### src/rtl/alu_pkg.sv
// Shared definitions for the ALU front-end: opcodes, sequencer states and
// the opcode legality check.
package alu_pkg;

    localparam int ALU_DATA_W = 32;

    localparam logic [2:0] OP_ADD = 3'b000;
    localparam logic [2:0] OP_AND = 3'b001;
    localparam logic [2:0] OP_OR  = 3'b010;
    localparam logic [2:0] OP_MUL = 3'b011;
    localparam logic [2:0] OP_SUB = 3'b100;
    localparam logic [2:0] OP_SLT = 3'b101;

    typedef enum logic [1:0] {
        ST_IDLE  = 2'd0,
        ST_ISSUE = 2'd1,
        ST_WAIT  = 2'd2,
        ST_RESP  = 2'd3
    } state_t;

    function automatic logic is_legal_op(input logic [2:0] sel);
        return sel <= OP_SLT;
    endfunction

endpackage

### src/rtl/alu_rr_arbiter_rr_arb2.sv
// Two-way round-robin grant: a lone requester always wins, a tie goes to
// the requester named by the priority pointer. Purely combinational.
module rr_arb2 (
    input  logic [1:0] i_b2_valid,
    input  logic       i_bi_ptr,
    output logic [1:0] o_b2_grant
);

    always_comb begin
        // NOTE: assign a default before the case so no path leaves the output unassigned (no latch).
        o_b2_grant = 2'b00;
        case (i_b2_valid)
            2'b01:   o_b2_grant = 2'b01;
            2'b10:   o_b2_grant = 2'b10;
            2'b11:   o_b2_grant = i_bi_ptr ? 2'b10 : 2'b01;
            default: o_b2_grant = 2'b00;
        endcase
    end

endmodule

### src/rtl/alu_rr_arbiter.sv
// Round-robin front-end for the shared registered ALU: accepts one op at a
// time, holds operands, captures the result and returns it tagged by requester.
module alu_rr_arbiter
    import alu_pkg::*;
#(
    parameter int DATA_W = ALU_DATA_W
) (
    input  logic              clk,
    input  logic              rst,
    input  logic [1:0]        i_b2_req_valid,
    output logic [1:0]        o_b2_req_ready,
    input  logic [DATA_W-1:0] i_ul_a0,
    input  logic [DATA_W-1:0] i_ul_b0,
    input  logic [2:0]        i_u3_sel0,
    input  logic [DATA_W-1:0] i_ul_a1,
    input  logic [DATA_W-1:0] i_ul_b1,
    input  logic [2:0]        i_u3_sel1,
    output logic [DATA_W-1:0] o_ul_alu_a,
    output logic [DATA_W-1:0] o_ul_alu_b,
    output logic [2:0]        o_u3_alu_sel,
    input  logic [DATA_W-1:0] i_ul_alu_r,
    input  logic              i_bi_alu_zflag,
    output logic              o_bi_rsp_valid,
    input  logic              i_bi_rsp_ready,
    output logic              o_bi_rsp_id,
    output logic [DATA_W-1:0] o_ul_r,
    output logic              o_bi_zflag,
    output logic              o_bi_err
);

    state_t            r_state;
    logic              r_ptr;
    logic [DATA_W-1:0] r_op_a, r_op_b;
    logic [2:0]        r_op_sel;
    logic              r_op_id;
    logic [DATA_W-1:0] r_rsp_r;
    logic              r_rsp_z, r_rsp_err, r_rsp_id;

    logic [1:0]        w_b2_grant;
    logic              w_accept, w_id;
    logic [DATA_W-1:0] w_a, w_b;
    logic [2:0]        w_sel;

    rr_arb2 u_rr_arb2 (
        .i_b2_valid (i_b2_req_valid),
        .i_bi_ptr   (r_ptr),
        .o_b2_grant (w_b2_grant)
    );

    // Ready is gated by rst so it reads 0 while reset is held, even with valid high.
    assign o_b2_req_ready = (r_state == ST_IDLE && !rst) ? w_b2_grant : 2'b00;
    assign w_accept       = |o_b2_req_ready;
    assign w_id           = w_b2_grant[1];
    assign w_a            = w_id ? i_ul_a1   : i_ul_a0;
    assign w_b            = w_id ? i_ul_b1   : i_ul_b0;
    assign w_sel          = w_id ? i_u3_sel1 : i_u3_sel0;

    always_ff @(posedge clk or posedge rst) begin
        if (rst) begin
            r_state   <= ST_IDLE;
            r_ptr     <= 1'b0;
            r_op_a    <= '0;
            r_op_b    <= '0;
            r_op_sel  <= '0;
            r_op_id   <= 1'b0;
            r_rsp_r   <= '0;
            r_rsp_z   <= 1'b0;
            r_rsp_err <= 1'b0;
            r_rsp_id  <= 1'b0;
        end else begin
            // NOTE: non-blocking assignments so every register samples pre-edge values.
            case (r_state)
                ST_IDLE: begin
                    if (w_accept) begin
                        r_op_a   <= w_a;
                        r_op_b   <= w_b;
                        r_op_sel <= w_sel;
                        r_op_id  <= w_id;
                        r_ptr    <= ~w_id;
                        if (is_legal_op(w_sel)) begin
                            r_state <= ST_ISSUE;
                        end else begin
                            // Illegal op answers locally; whatever the ALU computes is ignored.
                            r_rsp_r   <= '0;
                            r_rsp_z   <= 1'b1;
                            r_rsp_err <= 1'b1;
                            r_rsp_id  <= w_id;
                            r_state   <= ST_RESP;
                        end
                    end
                end
                ST_ISSUE: r_state <= ST_WAIT;
                ST_WAIT: begin
                    r_rsp_r   <= i_ul_alu_r;
                    r_rsp_z   <= i_bi_alu_zflag;
                    r_rsp_err <= 1'b0;
                    r_rsp_id  <= r_op_id;
                    r_state   <= ST_RESP;
                end
                ST_RESP: begin
                    if (i_bi_rsp_ready) r_state <= ST_IDLE;
                end
                default: r_state <= ST_IDLE;
            endcase
        end
    end

    assign o_ul_alu_a     = r_op_a;
    assign o_ul_alu_b     = r_op_b;
    assign o_u3_alu_sel   = r_op_sel;
    assign o_bi_rsp_valid = (r_state == ST_RESP);
    assign o_bi_rsp_id    = r_rsp_id;
    assign o_ul_r         = r_rsp_r;
    assign o_bi_zflag     = r_rsp_z;
    assign o_bi_err       = r_rsp_err;

endmodule
### config.mk
export PLATFORM = ihp-sg13g2
export DESIGN_NAME = alu_rr_arbiter
export DESIGN_NICKNAME = d
export VERILOG_FILES = /design/src/rtl/alu_pkg.sv /design/src/rtl/alu_rr_arbiter_rr_arb2.sv /design/src/rtl/alu_rr_arbiter.sv
export SDC_FILE = /design/constraint.sdc
export NUM_CORES = 1
export LEC_CHECK = 0
export ABC_CLOCK_PERIOD_IN_PS = 2800
export BUFFER_PORTS_ARGS = -buffer_cell sg13g2_buf_1
export CORE_AREA = 24 24 238 135
export DETAILED_ROUTE_END_ITERATION = 10
export DIE_AREA = 0 0 262 159
export GPL_TIMING_DRIVEN = 1
export PLACE_DENSITY = 0.74
export SLEW_MARGIN = 5
export SYNTH_ARGS = -nofsm -noshare
export SYNTH_HDL_FRONTEND = slang
export SYNTH_SLANG_ARGS = --single-unit
### constraint.sdc
create_clock -name clk -period 2.8 [get_ports clk]
set_input_delay 0.14 -clock clk [delete_from_list [all_inputs] [get_ports clk]]
set_output_delay 0.14 -clock clk [all_outputs]
set_load 0.005 [all_outputs]
### ihp-sg13g2_excerpts/config.mk
# Some lines of ihp-sg13g2/config.mk
# A value set with ?= is a default, which the design's own settings replace.
export DONT_USE_CELLS += \
sg13g2_lgcp_1 \
sg13g2_sighold \
sg13g2_slgcp_1 \
sg13g2_dfrbp_2
export IO_PLACER_V ?= Metal2
export IO_PLACER_H ?= Metal3
export CORE_MARGIN ?= 17.5
export PLACE_DENSITY ?= 0.65
export MIN_ROUTING_LAYER    ?= Metal2
export MAX_ROUTING_LAYER    ?= Metal5
### ihp-sg13g2_excerpts/tech.lef
# Some lines of ihp-sg13g2/lef/sg13g2_tech.lef
LAYER Metal1
  TYPE ROUTING ;
  DIRECTION HORIZONTAL ;
  PITCH 0.42 ;
  WIDTH 0.16 ;
END Metal1
LAYER Metal2
  TYPE ROUTING ;
  DIRECTION VERTICAL ;
  PITCH 0.48 ;
  WIDTH 0.20 ;
END Metal2
LAYER Metal3
  TYPE ROUTING ;
  DIRECTION HORIZONTAL ;
  PITCH 0.42 ;
  WIDTH 0.20 ;
END Metal3
LAYER Metal4
  TYPE ROUTING ;
  DIRECTION VERTICAL ;
  PITCH 0.48 ;
  WIDTH 0.20 ;
END Metal4
LAYER Metal5
  TYPE ROUTING ;
  DIRECTION HORIZONTAL ;
  PITCH 0.42 ;
  WIDTH 0.20 ;
END Metal5
# Some lines of ihp-sg13g2/lef/sg13g2_stdcell.lef
SITE CoreSite
  CLASS CORE ;
  SIZE 0.48 BY 3.78 ;
END CoreSite
### ihp-sg13g2_excerpts/setRC.tcl
# Some lines of ihp-sg13g2/setRC.tcl
# Resistance in kohm and capacitance in pF, per um of wire. Final timing uses extracted values instead.
set_layer_rc -layer Metal2 -resistance 2.53519E-03 -capacitance 1.69121E-04
set_layer_rc -layer Metal3 -resistance 1.54329E-03 -capacitance 1.82832E-04
set_layer_rc -layer Metal4 -resistance 6.31424E-04 -capacitance 1.66454E-04
set_layer_rc -layer Metal5 -resistance 6.84051E-04 -capacitance 8.57431E-05
set_wire_rc -signal -resistance 2.07259E-03 -capacitance 1.73072E-04
set_wire_rc -clock -resistance 2.48603E-03 -capacitance 1.44812E-04
### ihp-sg13g2_excerpts/cells.lib
/* An excerpt, not the whole library; the values are those that the flow read. Cells: for some kinds
   of gate, the type with the most total area after synthesis (run 1). It also covers part of the
   worst setup path after synthesis (run 1). Some of that path's arcs have their delay table, in
   full. The other tables are samples, cut to their first index points. Other cells, attributes and
   tables are omitted. */
/* ihp-sg13g2/lib/sg13g2_stdcell_typ_1p20V_25C.lib */
library (sg13g2_stdcell_typ_1p20V_25C) {
  delay_model : table_lookup;
  capacitive_load_unit (1,pf);
  leakage_power_unit : "1pW";
  time_unit : "1ns";
  voltage_unit : "1V";
  nom_temperature : 25;
  nom_voltage : 1.2;
  operating_conditions (sg13g2_stdcell_typ_1p20V_25C) {
    process : 1;
    temperature : 25;
    voltage : 1.2;
  }
  power_lut_template (POWER_7x7ds1) {
    variable_1 : input_transition_time;
    variable_2 : total_output_net_capacitance;
  }
  lu_table_template (TIMING_DELAY_7x7ds1) {
    variable_1 : input_net_transition;
    variable_2 : total_output_net_capacitance;
  }
  power_lut_template (passive_POWER_7x1ds1) {
    variable_1 : input_transition_time;
  }
  cell (sg13g2_a22oi_1) {
    area : 10.8486;
    cell_leakage_power : 138.865;
    pin (Y) {
      direction : "output";
      function : "!((A1*A2)+(B1*B2))";
    }
    pin (A1) {
      direction : "input";
      capacitance : 0.00310361;
    }
    pin (A2) {
      direction : "input";
      capacitance : 0.00309569;
    }
    pin (B1) {
      direction : "input";
      capacitance : 0.00303787;
    }
    pin (B2) {
      direction : "input";
      capacitance : 0.00301539;
    }
  }
  cell (sg13g2_buf_8) {
    area : 23.5872;
    pin (X) {
      direction : "output";
      function : "A";
      timing () {
        related_pin : "A";
        timing_sense : positive_unate;
        timing_type : combinational;
        cell_rise (TIMING_DELAY_7x7ds1) {
          index_1 ("0.0186, 0.0966, 0.174, 0.3294, 0.6408, 1.263, 2.5074");
          index_2 ("0.001, 0.1872, 0.312, 0.5184, 0.864, 1.44, 2.4");
          values ( \
            "0.0558704, 0.128711, 0.172578, 0.244419, 0.365035, 0.565099, 0.898737", \
            "0.0936785, 0.167695, 0.211413, 0.283443, 0.403843, 0.604508, 0.938082", \
            "0.118276, 0.194256, 0.23788, 0.309986, 0.430223, 0.630608, 0.964049", \
            "0.153844, 0.234287, 0.277558, 0.348997, 0.468887, 0.668695, 1.00243", \
            "0.202884, 0.292883, 0.335451, 0.406911, 0.526009, 0.725633, 1.05896", \
            "0.269509, 0.377137, 0.419155, 0.489546, 0.608051, 0.806617, 1.13888", \
            "0.359444, 0.487487, 0.536873, 0.606497, 0.725066, 0.923544, 1.25452" \
          );
        }
      }
    }
    pin (A) {
      direction : "input";
      capacitance : 0.00856578;
    }
  }
  cell (sg13g2_dfrbpq_1) {
    area : 48.9888;
    cell_leakage_power : 510.516;
    pin (Q) {
      direction : "output";
      function : "IQ";
    }
    pin (CLK) {
      direction : "input";
      capacitance : 0.00276968;
      internal_power () {
        rise_power (passive_POWER_7x1ds1) {
          index_1 ("0.0186, 0.0966");
          values ( \
            "0.0110468, 0.0106605" \
          );
        }
      }
    }
    pin (D) {
      direction : "input";
      capacitance : 0.00141962;
    }
    pin (RESET_B) {
      direction : "input";
      capacitance : 0.00508666;
    }
    ff (IQ,IQN) {
      clear : "RESET_B'";
      clocked_on : "CLK";
      next_state : "D";
    }
  }
  cell (sg13g2_mux2_1) {
    area : 18.144;
    cell_leakage_power : 246.339;
    pin (X) {
      direction : "output";
      function : "(!S*A0)+(S*A1)";
      internal_power () {
        related_pin : "S";
        rise_power (POWER_7x7ds1) {
          index_1 ("0.0186, 0.0966");
          index_2 ("0.001, 0.0234");
          values ( \
            "0.00907677, 0.00945737", \
            "0.00898543, 0.00934673" \
          );
        }
      }
    }
    pin (A0) {
      direction : "input";
      capacitance : 0.00278055;
    }
    pin (A1) {
      direction : "input";
      capacitance : 0.00288461;
    }
    pin (S) {
      direction : "input";
      capacitance : 0.00505031;
    }
  }
  cell (sg13g2_nand2_1) {
    area : 7.2576;
    cell_leakage_power : 81.2456;
    pin (Y) {
      direction : "output";
      function : "!(A*B)";
    }
    pin (A) {
      direction : "input";
      capacitance : 0.00288593;
    }
    pin (B) {
      direction : "input";
      capacitance : 0.00297812;
    }
  }
  cell (sg13g2_nor2b_1) {
    area : 9.072;
    pin (Y) {
      direction : "output";
      function : "!(A+!B_N)";
      timing () {
        related_pin : "B_N";
        timing_sense : positive_unate;
        timing_type : combinational;
        cell_rise (TIMING_DELAY_7x7ds1) {
          index_1 ("0.0186, 0.0966, 0.174, 0.3294, 0.6408, 1.263, 2.5074");
          index_2 ("0.001, 0.0234, 0.039, 0.0648, 0.108, 0.18, 0.3");
          values ( \
            "0.0718906, 0.203199, 0.292994, 0.441362, 0.689935, 1.10338, 1.79305", \
            "0.105429, 0.236985, 0.327056, 0.475574, 0.724119, 1.13847, 1.82787", \
            "0.126989, 0.258726, 0.348764, 0.49739, 0.746092, 1.15988, 1.85035", \
            "0.15766, 0.290193, 0.380441, 0.529099, 0.777586, 1.19165, 1.88131", \
            "0.199678, 0.335331, 0.425212, 0.574097, 0.822785, 1.23694, 1.92687", \
            "0.257633, 0.399417, 0.489182, 0.638048, 0.887326, 1.3009, 1.99071", \
            "0.33249, 0.488753, 0.578974, 0.728364, 0.977157, 1.39116, 2.08124" \
          );
        }
      }
    }
    pin (A) {
      direction : "input";
      capacitance : 0.00292348;
    }
    pin (B_N) {
      direction : "input";
      capacitance : 0.00226593;
    }
  }
}
# The excerpt's cells in the synthesized netlist (run 1)
[synth_cell_usage]
columns = ["cell", "count", "total_area_um2"]
rows = [
  ["dfrbpq_1", 106, 5192.8],
  ["mux2_1", 32, 580.6],
  ["a22oi_1", 53, 575.0],
  ["nand2_1", 68, 493.5],
  ["buf_8", 4, 94.3],
  ["nor2b_1", 2, 18.1],
  ["other types (16)", 190, 1627.5],
  ["total", 455, 8581.9],
]

# Slew, load and delay along the worst setup path after synthesis (run 1)
# Ideal clock, no wire load.
[synth_launch]
kind = "register to register"
launch_clk_at_ns = 0.0000
[synth_path_arcs]
columns = ["cell", "pins", "edges", "input_slew_ns", "fanout", "output_load_pF", "arc_delay_ns", "t_out_ns"]
rows = [
  ["dfrbpq_1", "CLK->Q", "rise->fall", 0.0000, 7, 0.0224, 0.1977, 0.1977],
  ["nor3_2", "A->Y", "fall->rise", 0.0758, 5, 0.0142, 0.1479, 0.3455],
  ["nor2b_1", "B_N->Y", "rise->rise", 0.1281, 1, 0.0027, 0.1240, 0.4695],
  ["buf_2", "A->X", "rise->rise", 0.0424, 8, 0.0444, 0.1342, 0.6038],
  ["buf_8", "A->X", "rise->rise", 0.0996, 10, 0.0486, 0.1136, 0.7173],
  ["mux2_1", "S->X", "rise->fall", 0.0406, 1, 0.0014, 0.1493, 0.8666],
]
[synth_capture]
arrival_ns = 0.8666
t_required_ns = 2.6782
slack_ns = 1.8117

==> results.tsv, run 1 <==
stage	metric	value	unit
synthesis	synth-simple-area-share	7.86	%
drt	firstDrtPassIters	4	
synthesis	synthTopCellsByArea	dfrbpq_1 (61%), mux2_1 (6.8%), a22oi_1 (6.7%), nand2_1 (5.8%), o21ai_1 (5.7%)	
sta	setup_viol	0	
clock_tree	cts.clk_slew.worst_paths	0.03	ns
cells_and_area	drive_gt1_share	3.69	%
clock_tree	ctsLongestPathBuffers	2	
synthesis	synth_compound_area_share	17.1	%
place	dp_slack	1.14	ns
run_status	violations	max-fanout violations	
sta	hold_viol	0	
place	routabilityCongestion	0.543	
synthesis	synth_xor_area_share	0	%
sta	drv_slew	0	
floorplan	die_w	262	µm
min_path	hold_path_depth	3	
setup_path	timing.rr.start	r_state[0]	
cells_and_area	area_delta_synth_final	34.4	%
global_route	grt_pass1_wl	36200	µm
sta	fin_crit_sh	59.6	%
sta	clock_skew	0.00670	ns
sta	period_minus_slack	1.67	ns
synthesis	synth_cell_types	22	
clock_tree	cts_tree	built	
setup_path	path_buf_inv	4	
floorplan	core_area	22600	µm²
synthesis	synth_comb_area_leader	compound AO/OA/AOI/OAI gates	
synthesis	synthesis.area	8580	µm²
clock_tree	clkLatencyLatePin	0.29	ns
synthesis	synth_top_area_share	60.5	%
place	port_buffers	276	
sta	fin_setup_tns	0	ns
floorplan	tapCellCount	0	
pwr	pwr_density_cell	513	nW/µm²
sta	drv_fanout	1	
pwr	peakVddDrop	5.48	mV
synthesis	synthMuxAreaShare	6.77	%
cells_and_area	regArea	5190	µm²
drt	ant_nets	0	
sta	worst_slack	1.13	ns
floorplan	dieArea	41700	µm²
setup_path	worstSetupPathType	reg -> out	
setup_path	endpoint_kind	output pin	
min_path	hold_class	in -> reg	
drt	drt-total-wl	25300	µm
setup_path	cp_data_arrival_time	1.53	ns
setup_path	cp.required	2.66	ns
drt	vias_per_cell	5.80	
drt	num_vias	4555	
setup_path	crit_path_cell_trace	nor3_2, nand2_1, or2_1, buf_1, buf_1, inv_1, buf_1	
synthesis	avgSynthCellArea	18.9	µm²
setup_path	cp_top_family	buffers and inverters	
clock_tree	htreeDepth	4	
drt	drc	0	
cells_and_area	multi_input_area	2730	µm²
synthesis	ys_ff_latch	106	
synthesis	synth_nets	627	
global_route	first_global_vias	4533	
clock_tree	clock-sinks	106	
global_route	grt.total_usage	7.81	%
global_route	grt_overflow_total	0	
synthesis	yosysTopAreaCell	dfrbpq_1	
run_status	status	finished with violations	
clock_tree	cts_buffers	17	
setup_path	cp_slowest_cell	dfrbpq_1	
sta	tightest_slew	0.248	ns
clock_tree	cts-root-buf	buf_8	
cells_and_area	nets	954	
floorplan	die_h	159	µm
setup_path	rrSetupSlack	1.16	ns
synthesis	synth-warning-count	1	
sta	rsz0062_at_grt	false	
global_route	antenna_found_initial	0	
sta	slew-limit-headroom	90.1	%
pwr	p_leak	760	nW
setup_path	cp_slowest_stage_delay	0.23	ns
place	hpwl	21900	µm
synthesis	syn_inst	455	
floorplan	start_util	38.0	%
min_path	min_from	i_ul_alu_r[31]	
global_route	grt_start_max_net_pins	17	
drt	initialDrtViolationCount	219	
cells_and_area	diodes	0	
sta	max_freq	599	MHz
setup_path	cp-start-kind	flip-flop	
min_path	min_to	o_ul_r[31]	
setup_path	r2r_cells	9	
setup_path	cp_common_cell	buf_1	
cells_and_area	fillCellCount	1309	
floorplan	io_pins	277	
drt	drt-wirelength-per-cell	32.2	µm
setup_path	worstReg2RegEnd	o_ul_alu_b[15]	
setup_path	crit_fanout	8	
run	drv_cap	0	
floorplan	row_count	28	
synthesis	synth_seq_area_share	60.5	%
-- synth_stat cells --
cell      count
a21oi_1      23
mux2_1       32
buf_4         8
a21o_1        4
buf_2         8
nand2_1      68
nand3_1       2
a22oi_1      53
and2_1        3
nor2b_1       2
nand2_2       1
buf_8         4
o21ai_1      54
a21oi_2      10
inv_1        54
nand2b_1      6
nor3_2        1
buf_1        12
and3_1        1
dfrbpq_1    106
or2_1         1
nor2_1        2
-- worst min-delay path, stage by stage --
cell	delay [ns]
buf_1	0.05
nand2_1	0.03
a21oi_1	0.05
-- report_power, final --
group          switching, mW  internal [mW]
clock                  0.431          0.861
sequential             0.233           3.02
combinational          0.733          0.637
-- stage by stage --
step	power [mW]	area (µm²)	hold WS [ns]	instances	utilization, %
4_1_cts	5.98	11500	0.00145	784	50.9
5_1_grt	6.23	11500	0.000129	786	51.0
2_1_floorplan	3.95	8580	0.241	455	-
3_5_place_dp	4.67	10600	0.291	755	47.0
3_3_place_gp	4.62	10600	0.285	755	47.0
6_report	5.92	11500	0.0156	786	51.0
-- worst max-delay path by stage --
stage / from / to / depth (start not counted)
floorplan: rst / o_bi_err / 1
global placement: i_b2_req_valid[1] / o_ul_alu_b[21] / 10
detailed placement: i_b2_req_valid[1] / o_ul_alu_b[22] / 10
CTS: r_state[1] / o_b2_req_ready[0] / 7
global route: r_state[0] / o_b2_req_ready[0] / 7
finish: r_state[0] / o_b2_req_ready[0] / 7
-- layout make-up --
class	instances	area share [%]
multi-input cells	263	23.6
clock inverters	6	0.283
clock buffers	17	6.50
flip-flops and latches	106	45.0
inverters	54	2.55
repair buffers	340	22.0
-- layout by cell type, fill, tap and decap left out --
cell / n
dfrbpq_1: 106
a22oi_1: 53
a21oi_2: 10
and2_1: 3
nor3_2: 1
nor2b_1: 2
dlygate4sd3_1: 8
a21o_1: 4
buf_16: 16
nand2_2: 1
inv_1: 60
nor2_1: 2
buf_8: 1
o21ai_1: 54
or2_1: 1
nand2_1: 68
a21oi_1: 23
mux2_1: 32
and3_1: 1
buf_1: 332
nand3_1: 2
nand2b_1: 6
-- sequential cells by signal, summed over array words and instances (netlist names) --
signal,count
o_bi_rsp_id,1
o_bi_zflag,1
o_ul_alu_b,32
o_ul_r,32
r_ptr,1
o_ul_alu_a,32
r_state,2
o_bi_err,1
r_op_id,1
o_u3_alu_sel,3
-- cells by family after synthesis --
| logic type | Yosys count |
|---|---|
| flip-flops | 106 |
| AND/OR/NAND/NOR | 87 |
| AO/OA/AOI/OAI | 144 |
| buffers and inverters | 86 |
| multiplexers | 32 |
-- layer usage --
layer | track usage (%) | up-vias | share of wire (%) | routed length (µm)
Metal1 | - | 2285 | - | -
Metal2 | 24.0 | 2119 | 65 | 16400
Metal3 | 8.92 | 151 | 31 | 7770
Metal4 | 0 | 0 | 4.7 | 1190
Metal5 | 0 | - | 0 | 0
-- timing repair --
| action | in CTS | in global routing |
|---|---|---|
| hold buffers | 6 | 2 |
| gates resized for setup | 0 | 0 |
| setup buffers | 0 | 0 |
| endpoints found under the hold margin | 6 | 2 |
(Power assumes the default switching activity.)
==> run 2, diff against run 1 <==
Settings changed: ABC_CLOCK_PERIOD_IN_PS 2800 to 1650.
Clock period 2.8 ns to 1.65 ns, I/O delays scaled along.
==> results.tsv, run 2 (synthesized netlist as in run 1, its figures left out) <==
stage	metric	value	unit	change
drt	firstDrtPassIters	4		unchanged
sta	tightest_slew	0.361	ns	+0.113 ns
setup_path	cp_slowest_cell	dlygate4sd3_1		
clock_tree	cts_tree	built		
drt	drt-total-wl	30300	µm	+19%
run	drv_cap	0		unchanged
global_route	grt_overflow_total	0		unchanged
place	hpwl	22300	µm	+1.9%
floorplan	die_h	159	µm	unchanged
sta	drv_fanout	1		unchanged
sta	hold_viol	0		unchanged
global_route	antenna_found_initial	0		unchanged
sta	slew-limit-headroom	85.6	%	-4.5 points
sta	clock_skew	0.00376	ns	-0.00295 ns
sta	fin_crit_sh	96.1	%	
setup_path	cp-start-kind	flip-flop		
clock_tree	htreeDepth	4		unchanged
pwr	pwr_density_cell	774	nW/µm²	+51%
setup_path	cp_data_arrival_time	1.76	ns	+0.23 ns
cells_and_area	nets	1090		+14%
setup_path	cp_slowest_stage_delay	0.39	ns	+0.16 ns
setup_path	crit_fanout	7		-1
drt	vias_per_cell	5.98		+3.3%
floorplan	die_w	262	µm	unchanged
setup_path	endpoint_kind	flip-flop		
clock_tree	cts-root-buf	buf_8		
run_status	violations	max-fanout violations		
sta	setup_viol	0		unchanged
pwr	peakVddDrop	6.24	mV	+14%
drt	drc	0		unchanged
setup_path	cp_common_cell	buf_1		
clock_tree	cts.clk_slew.worst_paths	0.03	ns	about the same
setup_path	crit_path_cell_trace	nor3_2, buf_1, nand2b_2, buf_1, buf_2, a22oi_1, o21ai_1, dlygate4sd3_1		
pwr	p_leak	686	nW	-9.8%
setup_path	cp.required	1.82	ns	-0.84 ns
sta	drv_slew	0		unchanged
cells_and_area	drive_gt1_share	4.66	%	+0.97 points
setup_path	path_buf_inv	4		unchanged
cells_and_area	final_cell_mix	buf_1 (337), dlygate4sd3_1 (130), dfrbpq_1 (106), nand2_1 (67), inv_1 (59)		
sta	rsz0062_at_grt	true		
cells_and_area	layout_commonest_cell	buf_1		
clock_tree	clock-sinks	106		unchanged
cells_and_area	area_delta_synth_final	59.4	%	
global_route	grt_pass1_wl	43700	µm	+21%
floorplan	io_pins	277		unchanged
place	port_buffers	276		unchanged
place	routabilityCongestion	0.547		+0.72%
setup_path	cp_top_family	buffers and inverters		
global_route	first_global_vias	5383		+19%
drt	ant_nets	0		unchanged
sta	fin_setup_tns	0	ns	unchanged
floorplan	start_util	38.0	%	unchanged
sta	max_freq	631	MHz	
drt	num_vias	5517		+21%
cells_and_area	diodes	0		unchanged
drt	initialDrtViolationCount	568		+160%
global_route	grt_start_max_net_pins	17		unchanged
setup_path	worstSetupPathType	reg -> reg		
cells_and_area	fin_util	60.5	%	+9.5 points
clock_tree	clkLatencyLatePin	0.29	ns	about the same
run_status	status	finished with violations		
pwr	finalPower	10.6	mW	+79%
floorplan	tapCellCount	0		unchanged
sta	period_minus_slack	1.59	ns	
floorplan	row_count	28		unchanged
global_route	grt.total_usage	9.36	%	+1.5 points
floorplan	dieArea	41700	µm²	unchanged
min_path	hold_class	in -> reg		
clock_tree	cts_buffers	17		unchanged
drt	drt-wirelength-per-cell	32.8	µm	+1.8%
floorplan	core_area	22600	µm²	unchanged
cells_and_area	fillCellCount	1086		-17%
clock_tree	ctsLongestPathBuffers	2		unchanged
-- run 2: power by group --
group	total (mW)	switching, mW	internal [mW]
clock	2.23	0.773	1.46
sequential	5.56	0.422	5.13
combinational	2.80	1.39	1.41
-- run 2: metrics by stage --
| stage | std cells | worst slack [ns] | cell area (µm²) | hold slack (ns) |
|---|---|---|---|---|
| floorplan | 455 | 0.432 | 8590 | 0.184 |
| global placement | 762 | 0.407 | 10700 | 0.249 |
| detailed placement | 762 | 0.309 | 10700 | 0.253 |
| CTS | 915 | 0.0142 | 13600 | 0.00123 |
| global route | 922 | -0.00518 | 13700 | 0.00609 |
| finish | 922 | 0.0645 | 13700 | 0.0188 |
-- run 2: final cells by class --
| class | count | area, µm² | share of cell area, % |
|---|---|---|---|
| clock buffer | 17 | 749 | 5.48 |
| sequential | 106 | 5190 | 37.9 |
| clock inverter | 6 | 32.7 | 0.239 |
| timing repair buffer | 476 | 4680 | 34.2 |
| inverter | 54 | 296 | 2.16 |
| multi-input combinational | 263 | 2740 | 20.0 |
-- run 2: timing repair --
item	CTS	global route
resized for setup	0	8
setup endpoints to repair	0	12
hold endpoints to repair	83	0
hold buffers	130	0
setup buffers	0	7
-- run 2: tightest hold or removal path: stages --
cell and delay (ns):
buf_1 0.06, a22oi_1 0.08, o21ai_1 0.05
-- run 2: worst paths after layout --
check | from | endpoint | slack (ns) | depth (start not counted)
min | i_u3_sel1[0] | o_u3_alu_sel[0] | 0.02 | 3
max in group asynchronous | rst | o_ul_r[19] | 1.01 | 4
min reg2reg | o_ul_r[1] | o_ul_r[1] | 0.30 | 2
max | r_state[1] | o_ul_alu_a[30] | 0.06 | 8
min in group asynchronous | rst | o_ul_alu_a[26] | 0.10 | 2
max reg2reg | r_state[1] | o_ul_alu_a[30] | 0.06 | 8
-- run 2: per-layer routing --
| metal | part of all wire (%) | routed length [µm] | GRT usage (%) | vias to the layer above |
|---|---|---|---|---|
| Metal4 | 10 | 3100 | 1.12 | 2 |
| Metal3 | 31 | 9260 | 10.5 | 358 |
| Metal2 | 59 | 17900 | 27.9 | 2596 |
| Metal1 | - | - | - | 2561 |
| Metal5 | 0.046 | 14 | 0 | - |
==> run 3, diff against run 2 <==
Settings changed: SETUP_SLACK_MARGIN set to 0.2.
==> results.tsv, run 3 (synthesized netlist as in run 1, its figures left out) <==
stage	metric	value	unit	change
setup_path	cp-start-kind	flip-flop		
sta	max_freq	723	MHz	+15%
place	hpwl	22300	µm	unchanged
clock_tree	cts_tree	built		
global_route	grt_overflow_total	0		unchanged
floorplan	die_w	262	µm	unchanged
setup_path	cp_slowest_cell	dfrbpq_1		
pwr	seqPwrFrac	53.3	%	+0.8 points
setup_path	crit_fanout	7		unchanged
pwr	p_leak	686	nW	about the same
sta	period_minus_slack	1.38	ns	-0.202 ns
floorplan	dieArea	41700	µm²	unchanged
sta	fin_setup_tns	0	ns	unchanged
clock_tree	clock-sinks	106		unchanged
floorplan	row_count	28		unchanged
global_route	grt_pass1_wl	44600	µm	+2.1%
sta	drv_fanout	1		unchanged
floorplan	die_h	159	µm	unchanged
clock_tree	ctsLongestPathBuffers	2		unchanged
sta	drv_slew	0		unchanged
global_route	use_metal2	28.6	%	+0.76 points
global_route	grtUsagemetal3	10.4	%	-0.081 points
global_route	use_metal4	1.58	%	+0.45 points
drt	drc	0		unchanged
clock_tree	cts-root-buf	buf_8		
pwr	peakVddDrop	6.26	mV	+0.29%
cells_and_area	layout_commonest_cell	buf_1		
drt	vias_per_cell	6.03		+0.85%
run_status	violations	max-fanout violations		
cells_and_area	nets	1087		-0.28%
drt	num_vias	5546		+0.53%
run_status	status	finished with violations		
setup_path	worstSetupPathType	reg -> out		
drt	drt-wirelength-per-cell	33.5	µm	+2.0%
setup_path	cp_slowest_stage_delay	0.22	ns	-0.17 ns
sta	rsz0062_at_grt	true		
pwr	intPower	7.86	mW	-1.8%
place	dp_slack	0.309	ns	unchanged
place	routabilityCongestion	0.547		unchanged
sta	setup_viol	0		unchanged
floorplan	core_area	22600	µm²	unchanged
drt	ant_nets	0		unchanged
pwr	switchingPower	2.58	mW	-0.18%
cells_and_area	diodes	0		unchanged
setup_path	cp_data_arrival_time	1.30	ns	-0.46 ns
sta	worst_slack	0.267	ns	+0.202 ns
floorplan	tapCellCount	0		unchanged
clock_tree	htreeDepth	4		unchanged
sta	fin_crit_sh	83.8	%	-12 points
floorplan	start_util	38.0	%	unchanged
clock_tree	cts.clk_slew.worst_paths	0.03	ns	about the same
setup_path	endpoint_kind	output pin		
pwr	pwr_density_cell	765	nW/µm²	-1.1%
pwr	pwr-share-clk	21.4	%	+0.3 points
min_path	hold_class	in -> reg		
pwr	p_comb_share	25.3	%	-1.1 points
global_route	grt_start_max_net_pins	17		unchanged
sta	slew-limit-headroom	85.5	%	-0.11 points
floorplan	io_pins	277		unchanged
global_route	first_global_vias	5374		-0.17%
drt	firstDrtPassIters	5		+1
clock_tree	cts_buffers	17		unchanged
sta	clock_skew	0.00451	ns	+0.000755 ns
cells_and_area	final_cell_mix	buf_1 (338), dlygate4sd3_1 (130), dfrbpq_1 (106), nand2_1 (68), inv_1 (59)		
global_route	grt.total_usage	9.60	%	+0.25 points
run	drv_cap	0		unchanged
drt	initialDrtViolationCount	563		-0.88%
setup_path	cp_common_cell	buf_1		
sta	hold_viol	0		unchanged
place	port_buffers	276		unchanged
cells_and_area	drive_gt1_share	4.03	%	-0.64 points
drt	drt-total-wl	30800	µm	+1.6%
global_route	antenna_found_initial	0		unchanged
setup_path	cp.required	1.57	ns	-0.25 ns
clock_tree	clkLatencyLatePin	0.30	ns	about the same
sta	tightest_slew	0.363	ns	+0.00267 ns
setup_path	crit_path_cell_trace	nor3_2, nand2_1, or2_2, buf_1, inv_1, buf_1		
pwr	swShare	24.7	%	+0.30 points
global_route	busiest_layer	Metal2		
cells_and_area	area_delta_synth_final	59.0	%	
-- run 3: path summary, 6_finish.rpt --
kind	cells after the start	endpoint	slack, ns	from
max	6	o_b2_req_ready[0]	0.27	r_state[1]
min	3	o_u3_alu_sel[0]	0.02	i_u3_sel1[0]
max reg2reg	6	o_ul_alu_b[0]	0.27	r_state[1]
min reg2reg	2	o_ul_r[1]	0.30	o_ul_r[1]
max in group asynchronous	4	o_ul_r[19]	1.00	rst
min in group asynchronous	2	o_ul_alu_a[26]	0.10	rst
-- run 3: per-layer routing --
metal	up-vias	part of all wire, %	wire, µm
Metal2	2637	60	18300
Metal1	2554	-	-
Metal3	353	30	9220
Metal4	2	10	3230
Metal5	-	0.0098	3
-- run 3: metrics by stage --
| step | area [µm²] | hold WS [ns] | power [mW] | std cells | util [%] |
|---|---|---|---|---|---|
| 3_3_place_gp | 10700 | 0.249 | 7.84 | 762 | 47.4 |
| 3_5_place_dp | 10700 | 0.253 | 7.94 | 762 | 47.4 |
| 6_report | 13600 | 0.0198 | 10.4 | 919 | 60.4 |
| 4_1_cts | 13600 | 0.00123 | 10.4 | 915 | 60.2 |
| 2_1_floorplan | 8590 | 0.184 | 6.69 | 455 | - |
| 5_1_grt | 13600 | 0.00527 | 10.9 | 919 | 60.4 |
-- run 3: final cells by class --
class                      count  area [µm²]
clock buffer                  17         749
multi-input combinational    263        2730
sequential                   106        5190
timing repair buffer         473        4650
clock inverter                 6        32.7
fill                        1096        8960
inverter                      54         296
-- run 3: critical path, delay by kind of cell (launching register included) --
family	cells	cell delay (ns)
buf+inv	3	0.29
simple gates	3	0.50
flops	1	0.22
-- run 3: power groups by stage --
stage / Sequential, mW / Clock [mW] / Combinational [mW]
2_1_floorplan: 5.52 / 0 / 1.17
6_report: 5.56 / 2.23 / 2.65
5_1_grt: 5.64 / 2.35 / 2.93
4_1_cts: 5.53 / 2.25 / 2.59
3_3_place_gp: 5.53 / 0 / 2.31
3_5_place_dp: 5.56 / 0 / 2.38
-- run 3: what timing repair did --
item                       CTS  global route
setup buffers                0             4
hold endpoints to repair    83             0
gates resized for setup      0             2
hold buffers               130             0
setup endpoints to repair    0             9
